[src/rtl/memory_access_stage.sv]
// memory_access_stage: SimpleRisc memory-access (MA) stage between execute and writeback.
// Latches the EX bundle, runs ld/st on data memory over a req/ready handshake with a
// MAX_WAIT abort, and drives the registered bundle consumed by writeback.
// Optional build macro MA_ALIGN_CHECK_EN: misaligned ld/st are retired without a
// memory request and flagged on o_misalign_err; when undefined, address bits [1:0]
// are ignored and o_misalign_err is tied low.
// A one-entry hold register keeps the instruction whose access is in flight. When a
// non-memory instruction is accepted on the same edge an access completes, it waits
// in the hold register and retires the cycle after, so writeback sees at most one
// retirement per cycle and program order is kept.
module memory_access_stage #(
    parameter int ADDR_W   = 16,
    parameter int MAX_WAIT = 15
) (
    input  logic              i_clk,
    input  logic              i_reset,
    input  logic              i_ex_valid,
    input  logic [31:0]       i_ex_pc,
    input  logic [31:0]       i_ex_aluresult,
    input  logic [31:0]       i_ex_op2,
    input  logic [31:0]       i_ex_instruction,
    input  logic              i_ex_is_ld,
    input  logic              i_ex_is_st,
    input  logic              i_ex_is_wb,
    input  logic              i_ex_is_call,
    output logic              o_ma_stall,
    output logic              o_mem_req,
    output logic              o_mem_we,
    output logic [ADDR_W-1:0] o_mem_addr,
    output logic [31:0]       o_mem_wdata,
    input  logic              i_mem_ready,
    input  logic [31:0]       i_mem_rdata,
    output logic              o_rw_valid,
    output logic [31:0]       o_rw_pc,
    output logic [31:0]       o_rw_ldresult,
    output logic [31:0]       o_rw_aluresult,
    output logic [31:0]       o_rw_instruction,
    output logic              o_rw_is_wb,
    output logic              o_rw_is_call,
    output logic              o_rw_is_ld,
    output logic              o_mem_timeout,
    output logic              o_misalign_err
);

    typedef enum logic {S_IDLE, S_ACCESS} state_t;

    localparam logic [7:0] LP_LAST_WAIT = 8'(MAX_WAIT - 1);

    state_t              r_state;
    logic [7:0]          r_waitCnt;
    logic                r_memReq;
    logic                r_memWe;
    logic [ADDR_W-1:0]   r_memAddr;
    logic [31:0]         r_memWdata;

    logic                r_holdValid;
    logic [31:0]         r_holdPc;
    logic [31:0]         r_holdAlu;
    logic [31:0]         r_holdInstr;
    logic                r_holdWb;
    logic                r_holdCall;
    logic                r_holdLd;
    logic                r_holdMis;

    logic                r_rwValid;
    logic [31:0]         r_rwPc;
    logic [31:0]         r_rwLdResult;
    logic [31:0]         r_rwAlu;
    logic [31:0]         r_rwInstr;
    logic                r_rwWb;
    logic                r_rwCall;
    logic                r_rwLd;
    logic                r_timeout;
    logic                r_misalign;

    logic                w_stall;
    logic                w_accept;
    logic                w_isMem;
    logic                w_misaligned;
    logic                w_issue;
    logic                w_loadHold;

    logic                w_retire;
    logic                w_retFromHold;
    logic [31:0]         w_retPc;
    logic [31:0]         w_retLdResult;
    logic [31:0]         w_retAlu;
    logic [31:0]         w_retInstr;
    logic                w_retWb;
    logic                w_retCall;
    logic                w_retLd;
    logic                w_retTimeout;
    logic                w_retMis;

    assign w_stall  = (r_state == S_ACCESS) && !i_mem_ready;
    assign w_accept = i_ex_valid && !w_stall;
    assign w_isMem  = i_ex_is_ld || i_ex_is_st;

`ifdef MA_ALIGN_CHECK_EN
    assign w_misaligned = w_isMem && (i_ex_aluresult[1:0] != 2'b00);
`else
    assign w_misaligned = 1'b0;
`endif

    assign w_issue    = w_accept && w_isMem && !w_misaligned;
    assign w_loadHold = w_accept && (w_issue || w_retFromHold);

    // Decide which instruction, if any, hands its result to writeback at the coming edge
    always_comb begin
        w_retire      = 1'b0;
        w_retFromHold = 1'b0;
        w_retPc       = i_ex_pc;
        w_retLdResult = 32'd0;
        w_retAlu      = i_ex_aluresult;
        w_retInstr    = i_ex_instruction;
        w_retWb       = i_ex_is_wb && !w_misaligned;
        w_retCall     = i_ex_is_call;
        w_retLd       = i_ex_is_ld;
        w_retTimeout  = 1'b0;
        w_retMis      = w_misaligned;
        if (r_state == S_ACCESS) begin
            if (i_mem_ready || (r_waitCnt == LP_LAST_WAIT)) begin
                w_retire      = 1'b1;
                w_retFromHold = 1'b1;
                w_retPc       = r_holdPc;
                w_retAlu      = r_holdAlu;
                w_retInstr    = r_holdInstr;
                w_retCall     = r_holdCall;
                w_retLd       = r_holdLd;
                w_retMis      = 1'b0;
                if (i_mem_ready) begin
                    w_retWb       = r_holdWb;
                    w_retLdResult = r_holdLd ? i_mem_rdata : 32'd0;
                end else begin
                    w_retWb      = 1'b0;
                    w_retTimeout = 1'b1;
                end
            end
        end else if (r_holdValid) begin
            w_retire      = 1'b1;
            w_retFromHold = 1'b1;
            w_retPc       = r_holdPc;
            w_retAlu      = r_holdAlu;
            w_retInstr    = r_holdInstr;
            w_retWb       = r_holdWb;
            w_retCall     = r_holdCall;
            w_retLd       = r_holdLd;
            w_retMis      = r_holdMis;
        end else if (w_accept && !w_issue) begin
            w_retire = 1'b1;
        end
    end

    // Access FSM: issue the request on accept, hold it stable, finish on ready or abort at the wait limit
    always_ff @(posedge i_clk) begin
        if (i_reset) begin
            r_state    <= S_IDLE;
            r_waitCnt  <= 8'd0;
            r_memReq   <= 1'b0;
            r_memWe    <= 1'b0;
            r_memAddr  <= '0;
            r_memWdata <= 32'd0;
        end else if (w_issue) begin
            r_state    <= S_ACCESS;
            r_waitCnt  <= 8'd0;
            r_memReq   <= 1'b1;
            r_memWe    <= i_ex_is_st && !i_ex_is_ld;
            r_memAddr  <= i_ex_aluresult[ADDR_W+1:2];
            r_memWdata <= i_ex_op2;
        end else if (r_state == S_ACCESS) begin
            if (i_mem_ready || (r_waitCnt == LP_LAST_WAIT)) begin
                r_state  <= S_IDLE;
                r_memReq <= 1'b0;
            end else begin
                r_waitCnt <= r_waitCnt + 8'd1;
            end
        end
    end

    // Hold register: the in-flight memory instruction, or a non-memory one waiting its retire slot
    always_ff @(posedge i_clk) begin
        if (i_reset) begin
            r_holdValid <= 1'b0;
            r_holdPc    <= 32'd0;
            r_holdAlu   <= 32'd0;
            r_holdInstr <= 32'd0;
            r_holdWb    <= 1'b0;
            r_holdCall  <= 1'b0;
            r_holdLd    <= 1'b0;
            r_holdMis   <= 1'b0;
        end else begin
            r_holdValid <= w_loadHold && !w_issue;
            if (w_loadHold) begin
                r_holdPc    <= i_ex_pc;
                r_holdAlu   <= i_ex_aluresult;
                r_holdInstr <= i_ex_instruction;
                r_holdWb    <= i_ex_is_wb && !w_misaligned;
                r_holdCall  <= i_ex_is_call;
                r_holdLd    <= i_ex_is_ld;
                r_holdMis   <= w_misaligned;
            end
        end
    end

    // Writeback bundle: load the retiring instruction, otherwise drop valid/is_wb/pulses and hold the data fields
    always_ff @(posedge i_clk) begin
        if (i_reset) begin
            r_rwValid    <= 1'b0;
            r_rwPc       <= 32'd0;
            r_rwLdResult <= 32'd0;
            r_rwAlu      <= 32'd0;
            r_rwInstr    <= 32'd0;
            r_rwWb       <= 1'b0;
            r_rwCall     <= 1'b0;
            r_rwLd       <= 1'b0;
            r_timeout    <= 1'b0;
            r_misalign   <= 1'b0;
        end else if (w_retire) begin
            r_rwValid    <= 1'b1;
            r_rwPc       <= w_retPc;
            r_rwLdResult <= w_retLdResult;
            r_rwAlu      <= w_retAlu;
            r_rwInstr    <= w_retInstr;
            r_rwWb       <= w_retWb;
            r_rwCall     <= w_retCall;
            r_rwLd       <= w_retLd;
            r_timeout    <= w_retTimeout;
            r_misalign   <= w_retMis;
        end else begin
            r_rwValid  <= 1'b0;
            r_rwWb     <= 1'b0;
            r_timeout  <= 1'b0;
            r_misalign <= 1'b0;
        end
    end

    assign o_ma_stall       = w_stall;
    assign o_mem_req        = r_memReq;
    assign o_mem_we         = r_memWe;
    assign o_mem_addr       = r_memAddr;
    assign o_mem_wdata      = r_memWdata;
    assign o_rw_valid       = r_rwValid;
    assign o_rw_pc          = r_rwPc;
    assign o_rw_ldresult    = r_rwLdResult;
    assign o_rw_aluresult   = r_rwAlu;
    assign o_rw_instruction = r_rwInstr;
    assign o_rw_is_wb       = r_rwWb;
    assign o_rw_is_call     = r_rwCall;
    assign o_rw_is_ld       = r_rwLd;
    assign o_mem_timeout    = r_timeout;
`ifdef MA_ALIGN_CHECK_EN
    assign o_misalign_err   = r_misalign;
`else
    assign o_misalign_err   = 1'b0;
`endif

endmodule
[config.mk]
export PLATFORM = asap7
export DESIGN_NAME = memory_access_stage
export DESIGN_NICKNAME = d
export VERILOG_FILES = /design/src/rtl/memory_access_stage.sv
export SDC_FILE = /design/constraint.sdc
export NUM_CORES = 1
export LEC_CHECK = 0
export ABC_AREA = 1
export BUFFER_PORTS_ARGS = -buffer_cell BUFx4_ASAP7_75t_R
export CAP_MARGIN = 10
export CORE_MARGIN = 1
export CORE_UTILIZATION = 40
export CORNER = BC
export CTS_CLUSTER_SIZE = 25
export DETAILED_ROUTE_END_ITERATION = 10
export PLACE_DENSITY = 0.75
export SETUP_SLACK_MARGIN = 40.0
export SYNTH_ARGS = -nofsm -noshare
export SYNTH_HDL_FRONTEND = slang
export SYNTH_SLANG_ARGS = --single-unit
[constraint.sdc]
# times in ps, capacitances in fF
create_clock -name i_clk -period 240 [get_ports i_clk]
set_clock_uncertainty 15 [all_clocks]
set_input_delay 48 -clock i_clk [delete_from_list [all_inputs] [get_ports i_clk]]
set_output_delay 48 -clock i_clk [all_outputs]
set_load 1 [all_outputs]
Word level (Yosys, flattened, before mapping)
Cells that the tools add are included.
Word-level totals
  logic and storage cells: 85
  output and inout bits: 185
  bits in registers: 292
  input port bits: 168
Operators by class
  equality and inequality tests: 1
  bitwise operators: 3
  multiplexer cells: 37
  reduce and logical (&&, ||, !) cells: 21
  add/sub/neg operators: 1
Operators by type and width (count)
  2-to-1 mux 32 bit: 13
  2-to-1 mux 1 bit: 24
  adder 8 x 1 -> 8 bit (second input constant): 1
  == test 8 x 4 -> 1 bit (second input constant): 1
  logical AND 1 bit: 7
  zero test 1 bit: 4
  AND reduction 2 bit: 2
  nonzero test 2 bit: 2
  OR reduction 2 bit: 2
  OR reduction 4 bit: 1
  logical OR 1 bit: 3
  inverter 1 bit: 3

Longest topological paths before layout
Gate-level depths: netlist of the first run.
  word-level depth: 12
  mapped depth: 9
  gate-level depth less buffers: 8

Worst setup path before layout of the first run
No wires, ideal clock.
  path kind: reg-to-reg
  start point: register r_state
  end point: register r_holdInstr[12]
  slack: 28.2 ps
  data arrival time: 181.8 ps
  library setup time: 15.1 ps
  stages on the path, launching flop included: 10
  buffers on the path: 3
  period minus slack after synthesis: 211.8 ps
  data required time: 209.9 ps
  cell sequence: DFFHQNx1 > BUFx6f > INVx2 > AO21x2 > NOR2x2 > NOR2x1 > BUFx3 > BUFx4f > AOI21x1 > OA21x2
On the way
  word-level cells in the longest chain between the ends: 6
  elaborated cells on any way between the ends: 7
  those cells by class: mux (1); reduce/logical (6)
RTL lines
  start: declaration: RTL line 49  | state_t r_state;
  start signal: assignment: RTL line 157  | r_state <= S_IDLE;
  start signal: assignment: RTL line 164  | r_state <= S_ACCESS;
  start signal: assignment: RTL line 172  | r_state <= S_IDLE;
  logical AND 1 bit: RTL line 95  | assign w_stall = (r_state == S_ACCESS) && !i_mem_ready;
  zero test 1 bit: RTL line 96  | assign w_accept = i_ex_valid && !w_stall;
  logical AND 1 bit: RTL line 96
  logical AND 1 bit: RTL line 105  | assign w_issue = w_accept && w_isMem && !w_misaligned;
  logical OR 1 bit: RTL line 106  | assign w_loadHold = w_accept && (w_issue || w_retFromHold);
  logical AND 1 bit *: RTL line 106
  end signal: assignment: RTL line 196  | r_holdInstr <= i_ex_instruction;
  end: declaration: RTL line 59  | logic [31:0] r_holdInstr;
Mark *: on every way between the ends. The rest lies on a longest branch, timed or not.
A chain may end at the register's enable or synchronous reset.

Worst setup path after layout of the first run
  start point: register r_waitCnt[2]
  end point: register r_rwLdResult[31], in the netlist o_rw_ldresult[31]
On the way
  word-level cells in the longest chain between the ends: 4
  elaborated cells on any way between the ends: 6
  those cells by class: eq/ne (1); mux (4); reduce/logical (1)
RTL lines
  start: declaration: RTL line 50  | logic [7:0] r_waitCnt;
  start signal: assignment: RTL line 175  | r_waitCnt <= r_waitCnt + 8'd1;
  == test 8 x 4 -> 1 bit *: RTL line 122  | if (i_mem_ready || (r_waitCnt == LP_LAST_WAIT)) begin
  logical OR 1 bit *: RTL line 122
  2-to-1 mux 32 bit / 2-to-1 mux 1 bit (equally long branches): RTL line 122
  2-to-1 mux 32 bit / 2-to-1 mux 1 bit (equally long branches): RTL line 121  | if (r_state == S_ACCESS) begin
  end signal: assignment: RTL line 221  | r_rwLdResult <= w_retLdResult;
  end: declaration: RTL line 67  | logic [31:0] r_rwLdResult;
Marked as above.

==> impl_metrics.json, run 1 <==
{
  "status": "completed",
  "via_per_inst": 6.59,
  "ir_worst_vdd_uv": 8060,
  "ys.warnings.count": 1,
  "synthAdderAreaFrac_pct": 0,
  "worst_slew_pin_slew_ps": 116,
  "seq_area_sq_um": 85.2,
  "syn_to_final_growth_pct": 51.3,
  "grt_pass1_vias": 15918,
  "wl_per_cell_um": 2.20,
  "dp_hpwl_mm": 3.37,
  "clkTransAtPathRegs_ps": 17,
  "clock_sinks": 292,
  "cts_tree": "built",
  "core_region_area_sq_um": 491,
  "fin_util_pct": 60.9,
  "die_y_um": 24.2,
  "grt_pass1_wl_mm": 8.26,
  "clockBufferDepth": 3,
  "dieArea_sq_um": 588,
  "rsz0062_at_grt": "true",
  "maxSlewViolCount": 0,
  "synth_top_area_share_pct": 43.0,
  "yosysUniqueCellTypes": 29,
  "finalCriticalPeriod_ps": 239,
  "postRouteAntennaNets": 0,
  "syn_inst": 1572,
  "yosysSeqAreaShare_pct": 43.0,
  "setup_violations": 0,
  "period_share_pct": 99.6,
  "p_leak_nw": 200,
  "cap_violations": 0,
  "syn_nets": 1740,
  "clockRootBuffer": "BUFx8",
  "path_class": "reg -> reg",
  "synthesis.area_sq_um": 198,
  "cp.arrival_ps": 274,
  "yosys.cell_count.top_type": "DFFHQNx1",
  "hold_viol_final": 0,
  "dr.pass1.iters": 4,
  "rows": 82,
  "power_density_mw_per_mm2": 16800,
  "initial_core_util_pct": 40.3,
  "timing.fmax_ghz": 4.18,
  "ys_top_cells_by_count": "292 x DFFHQNx1, 269 x INVx1, 233 x AOI21x1",
  "drive_above_1_share_pct": 48.4,
  "grt_max_degree": 51,
  "routed_wl_mm": 5.59,
  "synthSimpleGateAreaFrac_pct": 14.2,
  "die_width_um": 24.2,
  "synth_comb_area_leader": "compound AO/OA/AOI/OAI gates",
  "worstSetupEndpointType": "flip-flop",
  "async_flop_share_pct": 0,
  "crit_required_ps": 275,
  "min_path_type": "in -> reg",
  "crit_path_start_kind": "flip-flop",
  "synth-compound-area-share_pct": 32.0,
  "drt_iter0_drc": 227,
  "place_congestion": 0.565,
  "multi_input_area_sq_um": 94.8,
  "synthXorXnorAreaFrac_pct": 0,
  "crit_fanout": 6,
  "ctsHtreeMaxLevel": 1,
  "place_ws_ps": 2.51,
  "cts_buffers": 17,
  "grt_usage_pct": 10.8,
  "clkLatencyLatePin_ps": 67,
  "setup_ws_ps": 1.00,
  "syn_avg_cell_area_sq_um": 0.126,
  "fin_nets": 2532,
  "drc": 0,
  "place.port_buffers": 351,
  "num_antenna_cells": 0,
  "yosys-top-cells-area": "DFFHQNx1 43%, AOI21x1 14%, OA21x2 6.8%, INVx1 5.9%, NAND2x1 5.8%",
  "route.vias.total": 16733,
  "fill_cells": 2064,
  "synth_flop_cell": "DFFHQNx1",
  "ios": 353,
  "ys_ff_latch": 292,
  "overflow": 0,
  "slew_headroom_pct": 63.8,
  "synth_top_area_cell": "DFFHQNx1"
}
==> cells by family after synthesis <==
| logic type | after synthesis |
|---|---|
| compound gates | 591 |
| buf+inv | 386 |
| flops | 292 |
| other cells | 1 |
| simple gates | 302 |
==> cell usage in the layout (no fill, tap or decap), drive strengths merged <==
master    n
AND2     21
OR2       3
OA211     1
INV     279
TIELO     1
AOI21   233
OA21    132
NOR3     16
AO21    132
NOR2    121
OAI21    92
AND4      1
OR3       1
NAND2   133
BUF     909
AOI211    1
DFFHQN  292
AND3      3
NAND3     3
==> worst paths after layout <==
check / from / end / slack [ps] / cells past startpoint
max: r_waitCnt[2] / o_rw_ldresult[31] / 1 / 11
min: i_ex_instruction[13] / r_holdInstr[13] / 0.9 / 3
max reg2reg: r_waitCnt[2] / o_rw_ldresult[31] / 1 / 11
min reg2reg: r_holdPc[13] / o_rw_pc[13] / 15 / 1
==> metrics by stage <==
step | cell area, sq um | hold WS [ps] | setup TNS, ps | cells | total power [W]
global route | 299 | -1.00 | -52.1 | 2538 | 0.00515
detailed placement | 238 | 20.2 | 0 | 2043 | 0.00320
finish | 299 | 0.907 | 0 | 2538 | 0.00503
CTS | 284 | 0.0496 | 0 | 2462 | 0.00489
floorplan | 200 | 19.1 | 0 | 1572 | 0.00288
global placement | 238 | 19.6 | 0 | 2043 | 0.00319
==> sequential cells by signal (all words and copies together), names as in the netlist, 8 cells and up <==
register          count
o_rw_instruction     32
o_rw_pc              32
o_mem_wdata          32
o_rw_ldresult        32
r_holdInstr          32
r_holdAlu            32
o_mem_addr           16
o_rw_aluresult       32
r_waitCnt             8
r_holdPc             32
==> cell type report <==
cell class	count	area share [%]
timing repair buffer	885	31.8
multi-input combinational	893	31.7
sequential	292	28.4
inverter	273	4.21
clock buffer	24	2.14
tap	164	1.60
clock inverter	5	0.151
timing repair inverter	1	0.0292
tie	1	0.0146
==> routing by layer <==
metal | GRT usage, % | routed length, um | up-vias
M7 | 0 | 0 | -
M1 | - | - | 6538
M6 | 0 | 0 | 0
M5 | 2.32 | 220 | 4
M3 | 23.3 | 2850 | 1070
M2 | 23.5 | 1950 | 8899
M4 | 2.96 | 570 | 222
==> critical path, cell delays in order (launching register included) <==
cell and delay, ps:
DFFHQNx1 47, INVx1 14, NAND2x2 15, NOR2x2 12
BUFx6f 15, AOI21x1 12, OAI21x1 17, INVx3 19
BUFx6f 18, BUFx12f 14, NAND2x2 7, AOI21x1 9
==> repair_timing <==
| item | 4_1_cts | 5_1_grt |
|---|---|---|
| cloned | 36 | 14 |
| resized for setup | 169 | 187 |
| pin swaps | 34 | 47 |
| setup buffers | 43 | 54 |
| hold endpoints to repair | 185 | 8 |
| endpoints found under the setup margin | 307 | 389 |
| hold buffers | 311 | 8 |
==> power by group <==
group	total, W	switching (W)	internal, W
Sequential	0.00212	0.0000783	0.00204
Clock	0.00144	0.000677	0.000763
Combinational	0.00148	0.000646	0.000831
Total	0.00503	0.00140	0.00363
(Power assumes the default switching activity.)
==> inputs of run 2 (changes only) <==
Clock period 240 ps to 260 ps, I/O delays scaled along.
==> impl_metrics.json, run 2 (synthesis gave the netlist of run 1 again) <==
{
  "wl_m3_mm": 2.43,
  "crit_fanout": 19,
  "power_density_mw_per_mm2": 16000,
  "die_y_um": 24.2,
  "clock_sinks": 292,
  "overflow": 0,
  "postRouteAntennaNets": 0,
  "initial_core_util_pct": 40.3,
  "fin_tns_setup_ps": 0,
  "min_path_type": "in -> reg",
  "cap_violations": 0,
  "critPathMostFrequentCell": "BUFx6f",
  "clkLatencyLatePin_ps": 68,
  "reg2reg_slack_ps": 41,
  "num_antenna_cells": 0,
  "fin_nets": 2383,
  "critical-path-top-delay-family": "buffers and inverters",
  "finalCriticalPeriod_ps": 219,
  "cp.arrival_ps": 258,
  "place_congestion": 0.556,
  "worstSetupEndpointType": "flip-flop",
  "syn_to_final_growth_pct": 38.4,
  "seq_area_sq_um": 85.2,
  "final_cell_count_no_fill": 2389,
  "clockRootBuffer": "BUFx8",
  "route.vias.total": 15594,
  "crit_required_ps": 299,
  "period_share_pct": 84.2,
  "critical-path-slowest-cell": "DFFHQNx2",
  "dp_hpwl_mm": 3.35,
  "ir_worst_vdd_uv": 8150,
  "path_class": "reg -> reg",
  "rsz0062_at_grt": "true",
  "grt_usage_pct": 9.64,
  "clockBufferDepth": 3,
  "dieArea_sq_um": 588,
  "mostFrequentLayoutCell": "BUFx4",
  "core_region_area_sq_um": 491,
  "fill_cells": 2199,
  "multi_input_area_sq_um": 91.6,
  "grt_pass1_vias": 14850,
  "grt_pass1_wl_mm": 7.48,
  "cts_buffers": 17,
  "grt_max_degree": 53,
  "wl_per_cell_um": 2.08,
  "worst_slew_pin_slew_ps": 146,
  "cts_tree": "built",
  "wl_m4_um": 528,
  "ff2ff_path_depth": 7,
  "via_per_inst": 6.53,
  "min_path_cells": 4,
  "setup_violations": 0,
  "path_buf_inv": 3,
  "timing.fmax_ghz": 4.57,
  "dpl.cell_count": 2037,
  "m2_length_mm": 1.81,
  "path_cells": "BUFx3, AOI211x1, NOR2x2, BUFx6f, BUFx6f, AO21x1, AOI21x1",
  "hold_viol_final": 0,
  "rows": 82,
  "slew_headroom_pct": 54.5,
  "hold_start": "i_ex_instruction[1]",
  "maxSlewViolCount": 0,
  "min_to": "r_holdInstr[1]",
  "dr.pass1.iters": 4,
  "final_cell_mix": "354 x BUFx4, 290 x DFFHQNx1, 286 x BUFx2",
  "status": "completed",
  "clkTransAtPathRegs_ps": 15,
  "place.port_buffers": 351,
  "drt_iter0_drc": 162,
  "crit_path_start_kind": "flip-flop",
  "routed_wl_mm": 4.98,
  "ctsHtreeMaxLevel": 1,
  "die_width_um": 24.2,
  "r2r_end": "r_holdInstr[27]",
  "drive_above_1_share_pct": 42.3,
  "ios": 353,
  "r2r_start": "r_state",
  "drc": 0,
  "worst_path_largest_cell_delay_ps": 55,
  "p_leak_nw": 172
}
-- run 2: per-stage QoR --
stage | utilization (%) | cell area, sq um | hold WS (ps) | power (W) | setup WS [ps]
after floorplan | - | 198 | 19.1 | 0.00263 | 48.1
after global placement | 48.2 | 237 | 19.8 | 0.00294 | 18.1
after detailed placement | 48.2 | 237 | 20.2 | 0.00295 | 17.0
after CTS | 53.6 | 264 | 0.00688 | 0.00432 | 38.6
after global routing | 55.7 | 274 | 0.0375 | 0.00450 | 32.3
final | 55.7 | 274 | 2.71 | 0.00439 | 41.1
-- run 2: power breakdown --
part / leakage [nW] / internal, W / switching (W)
clock: 6.52 / 0.000686 / 0.000625
combinational: 118 / 0.000603 / 0.000523
sequential: 47.4 / 0.00188 / 0.0000712
total: 172 / 0.00317 / 0.00122
-- run 2: worst max path at each step --
| stage | end | start | depth (start not counted) |
|---|---|---|---|
| finish | r_holdInstr[27] | r_state | 7 |
| global route | o_rw_pc[10] | r_state | 7 |
| CTS | o_rw_aluresult[12] | r_state | 9 |
| detailed placement | r_holdInstr[28] | i_ex_valid | 9 |
| global placement | r_holdInstr[28] | i_ex_valid | 9 |
| floorplan | o_rw_is_ld | i_ex_is_ld | 9 |
-- run 2: cell type report --
class                           count  area share (%)
Sequential cell                   292            31.1
Clock buffer                       26            2.33
Multi-Input combinational cell    893            33.4
Tap cell                          164            1.75
Inverter                          273            4.45
Timing Repair Buffer              737            26.7
Clock inverter                      3           0.229
Tie cell                            1          0.0160
-- run 2: repair_timing --
action,CTS,global route
endpoints found under the hold margin,179,27
pin swaps,1,39
hold buffers,256,27
resized for setup,13,92
cloned,0,20
setup buffers,8,12
endpoints found under the setup margin,159,199
-- run 2: per-layer routing --
layer / track usage [%] / vias to the layer above
M1: - / 6240
M6: 0 / 0
M5: 2.34 / 2
M3: 20.1 / 899
M2: 21.4 / 8224
M7: 0 / -
M4: 3.08 / 229
-- run 2: worst min-delay path, stage by stage --
cell     delay (ps)
BUFx2            11
BUFx4            17
INVx1             9
AOI21x1           8
==> inputs of run 3 (changes only) <==
Clock period 260 ps to 230 ps, I/O delays scaled along.
==> impl_metrics.json, run 3 (synthesis gave the netlist of run 1 again) <==
{
  "dp_hpwl_mm": 3.44,
  "grt_max_degree": 52,
  "clkTransAtPathRegs_ps": 15,
  "ir_worst_vdd_uv": 7660,
  "finalPower_w": 0.00514,
  "syn_to_final_growth_pct": 51.3,
  "path_class": "reg -> reg",
  "core_region_area_sq_um": 491,
  "place.port_buffers": 351,
  "via_per_inst": 6.60,
  "path_buf_inv": 4,
  "drt_iter0_drc": 179,
  "reg2reg_slack_ps": 2,
  "crit_path_end": "o_rw_pc[3]",
  "cp.arrival_ps": 267,
  "p_leak_nw": 202,
  "path_cells": "BUFx6f, NOR2x2, BUFx3, AO21x1, OAI21x1, BUFx6f, BUFx12f, OAI21x1, AOI21x1",
  "mostFrequentLayoutCell": "BUFx2",
  "power_density_mw_per_mm2": 17200,
  "status": "completed",
  "clockBufferDepth": 3,
  "clkLatencyLatePin_ps": 65,
  "ctsHtreeMaxLevel": 1,
  "maxSlewViolCount": 0,
  "die_width_um": 24.2,
  "hold_viol_final": 0,
  "worstSetupEndpointType": "flip-flop",
  "dr.pass1.iters": 4,
  "critical-path-slowest-cell": "DFFHQNx1",
  "worst_path_largest_cell_delay_ps": 43,
  "fin_util_pct": 60.9,
  "crit_path_start_kind": "flip-flop",
  "initial_core_util_pct": 40.3,
  "route.vias.total": 16677,
  "clock_sinks": 292,
  "rsz0062_at_grt": "true",
  "cts_buffers": 17,
  "critical-path-top-delay-family": "buffers and inverters",
  "place_congestion": 0.568,
  "setup_violations": 0,
  "finalCriticalPeriod_ps": 228,
  "cp_num_cells": 9,
  "cap_violations": 0,
  "num_antenna_cells": 0,
  "grt_usage_pct": 10.3,
  "overflow": 0,
  "worst_slew_pin_slew_ps": 122,
  "clockRootBuffer": "BUFx8",
  "period_share_pct": 99.0,
  "dieArea_sq_um": 588,
  "postRouteAntennaNets": 0,
  "grt_pass1_wl_mm": 8.02,
  "r2r_end": "o_rw_pc[3]",
  "timing.fmax_ghz": 4.39,
  "crit_fanout": 16,
  "hold_slack_ps": 2.12,
  "final_cell_mix": "325 x BUFx2, 323 x BUFx4, 292 x DFFHQNx1",
  "crit_required_ps": 269,
  "slew_headroom_pct": 61.7,
  "timing.critical_path.from": "r_state",
  "hold_start": "i_ex_pc[12]",
  "rows": 82,
  "min_path_type": "in -> reg",
  "drc": 0,
  "die_y_um": 24.2,
  "wl_per_cell_um": 2.15,
  "r2r_start": "r_state",
  "drive_above_1_share_pct": 49.6,
  "ff2ff_path_depth": 9,
  "cts_tree": "built",
  "routed_wl_mm": 5.45,
  "fin_nets": 2521,
  "grt_pass1_vias": 15868,
  "ios": 353
}
[run 3: cell count changes in the layout (fill, tap and decap cells not counted), sizes merged]
cell,before,now
CKINVDC,1,0
INV,275,284
BUF,763,893
[run 3: power breakdown]
| part | leakage, nW | switching (W) | internal (W) |
|---|---|---|---|
| Clock | 6.12 | 0.000712 | 0.000708 |
| Sequential | 47.3 | 0.0000824 | 0.00213 |
| Combinational | 148 | 0.000670 | 0.000842 |
| Total | 202 | 0.00146 | 0.00368 |
[run 3: worst min-delay path by stage]
stage | to | depth (start not counted)
after global routing | r_holdPc[12] | 4
after floorplan | o_rw_is_ld | 1
final | r_holdPc[12] | 4
after CTS | r_holdPc[11] | 4
after detailed placement | o_rw_pc[20] | 1
after global placement | o_rw_aluresult[0] | 1
[run 3: what timing repair did]
item                                    in CTS  in global routing
setup buffers                               16                 54
endpoints found under the setup margin     461                471
hold buffers                               324                  1
cloned                                      21                 22
resized for setup                          131                240
pin swaps                                   27                 37
endpoints found under the hold margin      198                  1
[run 3: cell type report]
| class | count | area [sq um] |
|---|---|---|
| clock buffers | 19 | 5.57 |
| clock inverters | 10 | 0.787 |
| fillers | 2155 | 192 |
| inverters | 273 | 12.6 |
| multi-input cells | 893 | 96.9 |
| flip-flops and latches | 292 | 85.1 |
| well taps | 164 | 4.78 |
| tie cells | 1 | 0.0437 |
| repair buffers | 874 | 93.5 |
| repair inverters | 1 | 0.0875 |
[run 3: tightest hold or removal path: stages]
cell and delay [ps]:
BUFx2 10, BUFx4 17, INVx1 11, AOI21x1 9
[run 3: stage by stage]
step	area [sq um]	worst slack [ps]	TNS, ps	std cells
finish	299	2.31	0	2527
global route	299	-3.48	-38.0	2527
CTS	281	8.94	0	2450
detailed placement	240	1.88	0	2060
global placement	240	3.63	0	2060
floorplan	201	18.8	0	1572
[run 3: routing by layer]
layer	up-vias	GRT usage, %	routed length (um)
M1	6516	-	-
M2	8919	22.4	1920
M3	998	22.4	2790
M4	230	2.92	535
M5	10	2.34	201
M6	4	0.0106	0
M7	-	0.0476	3
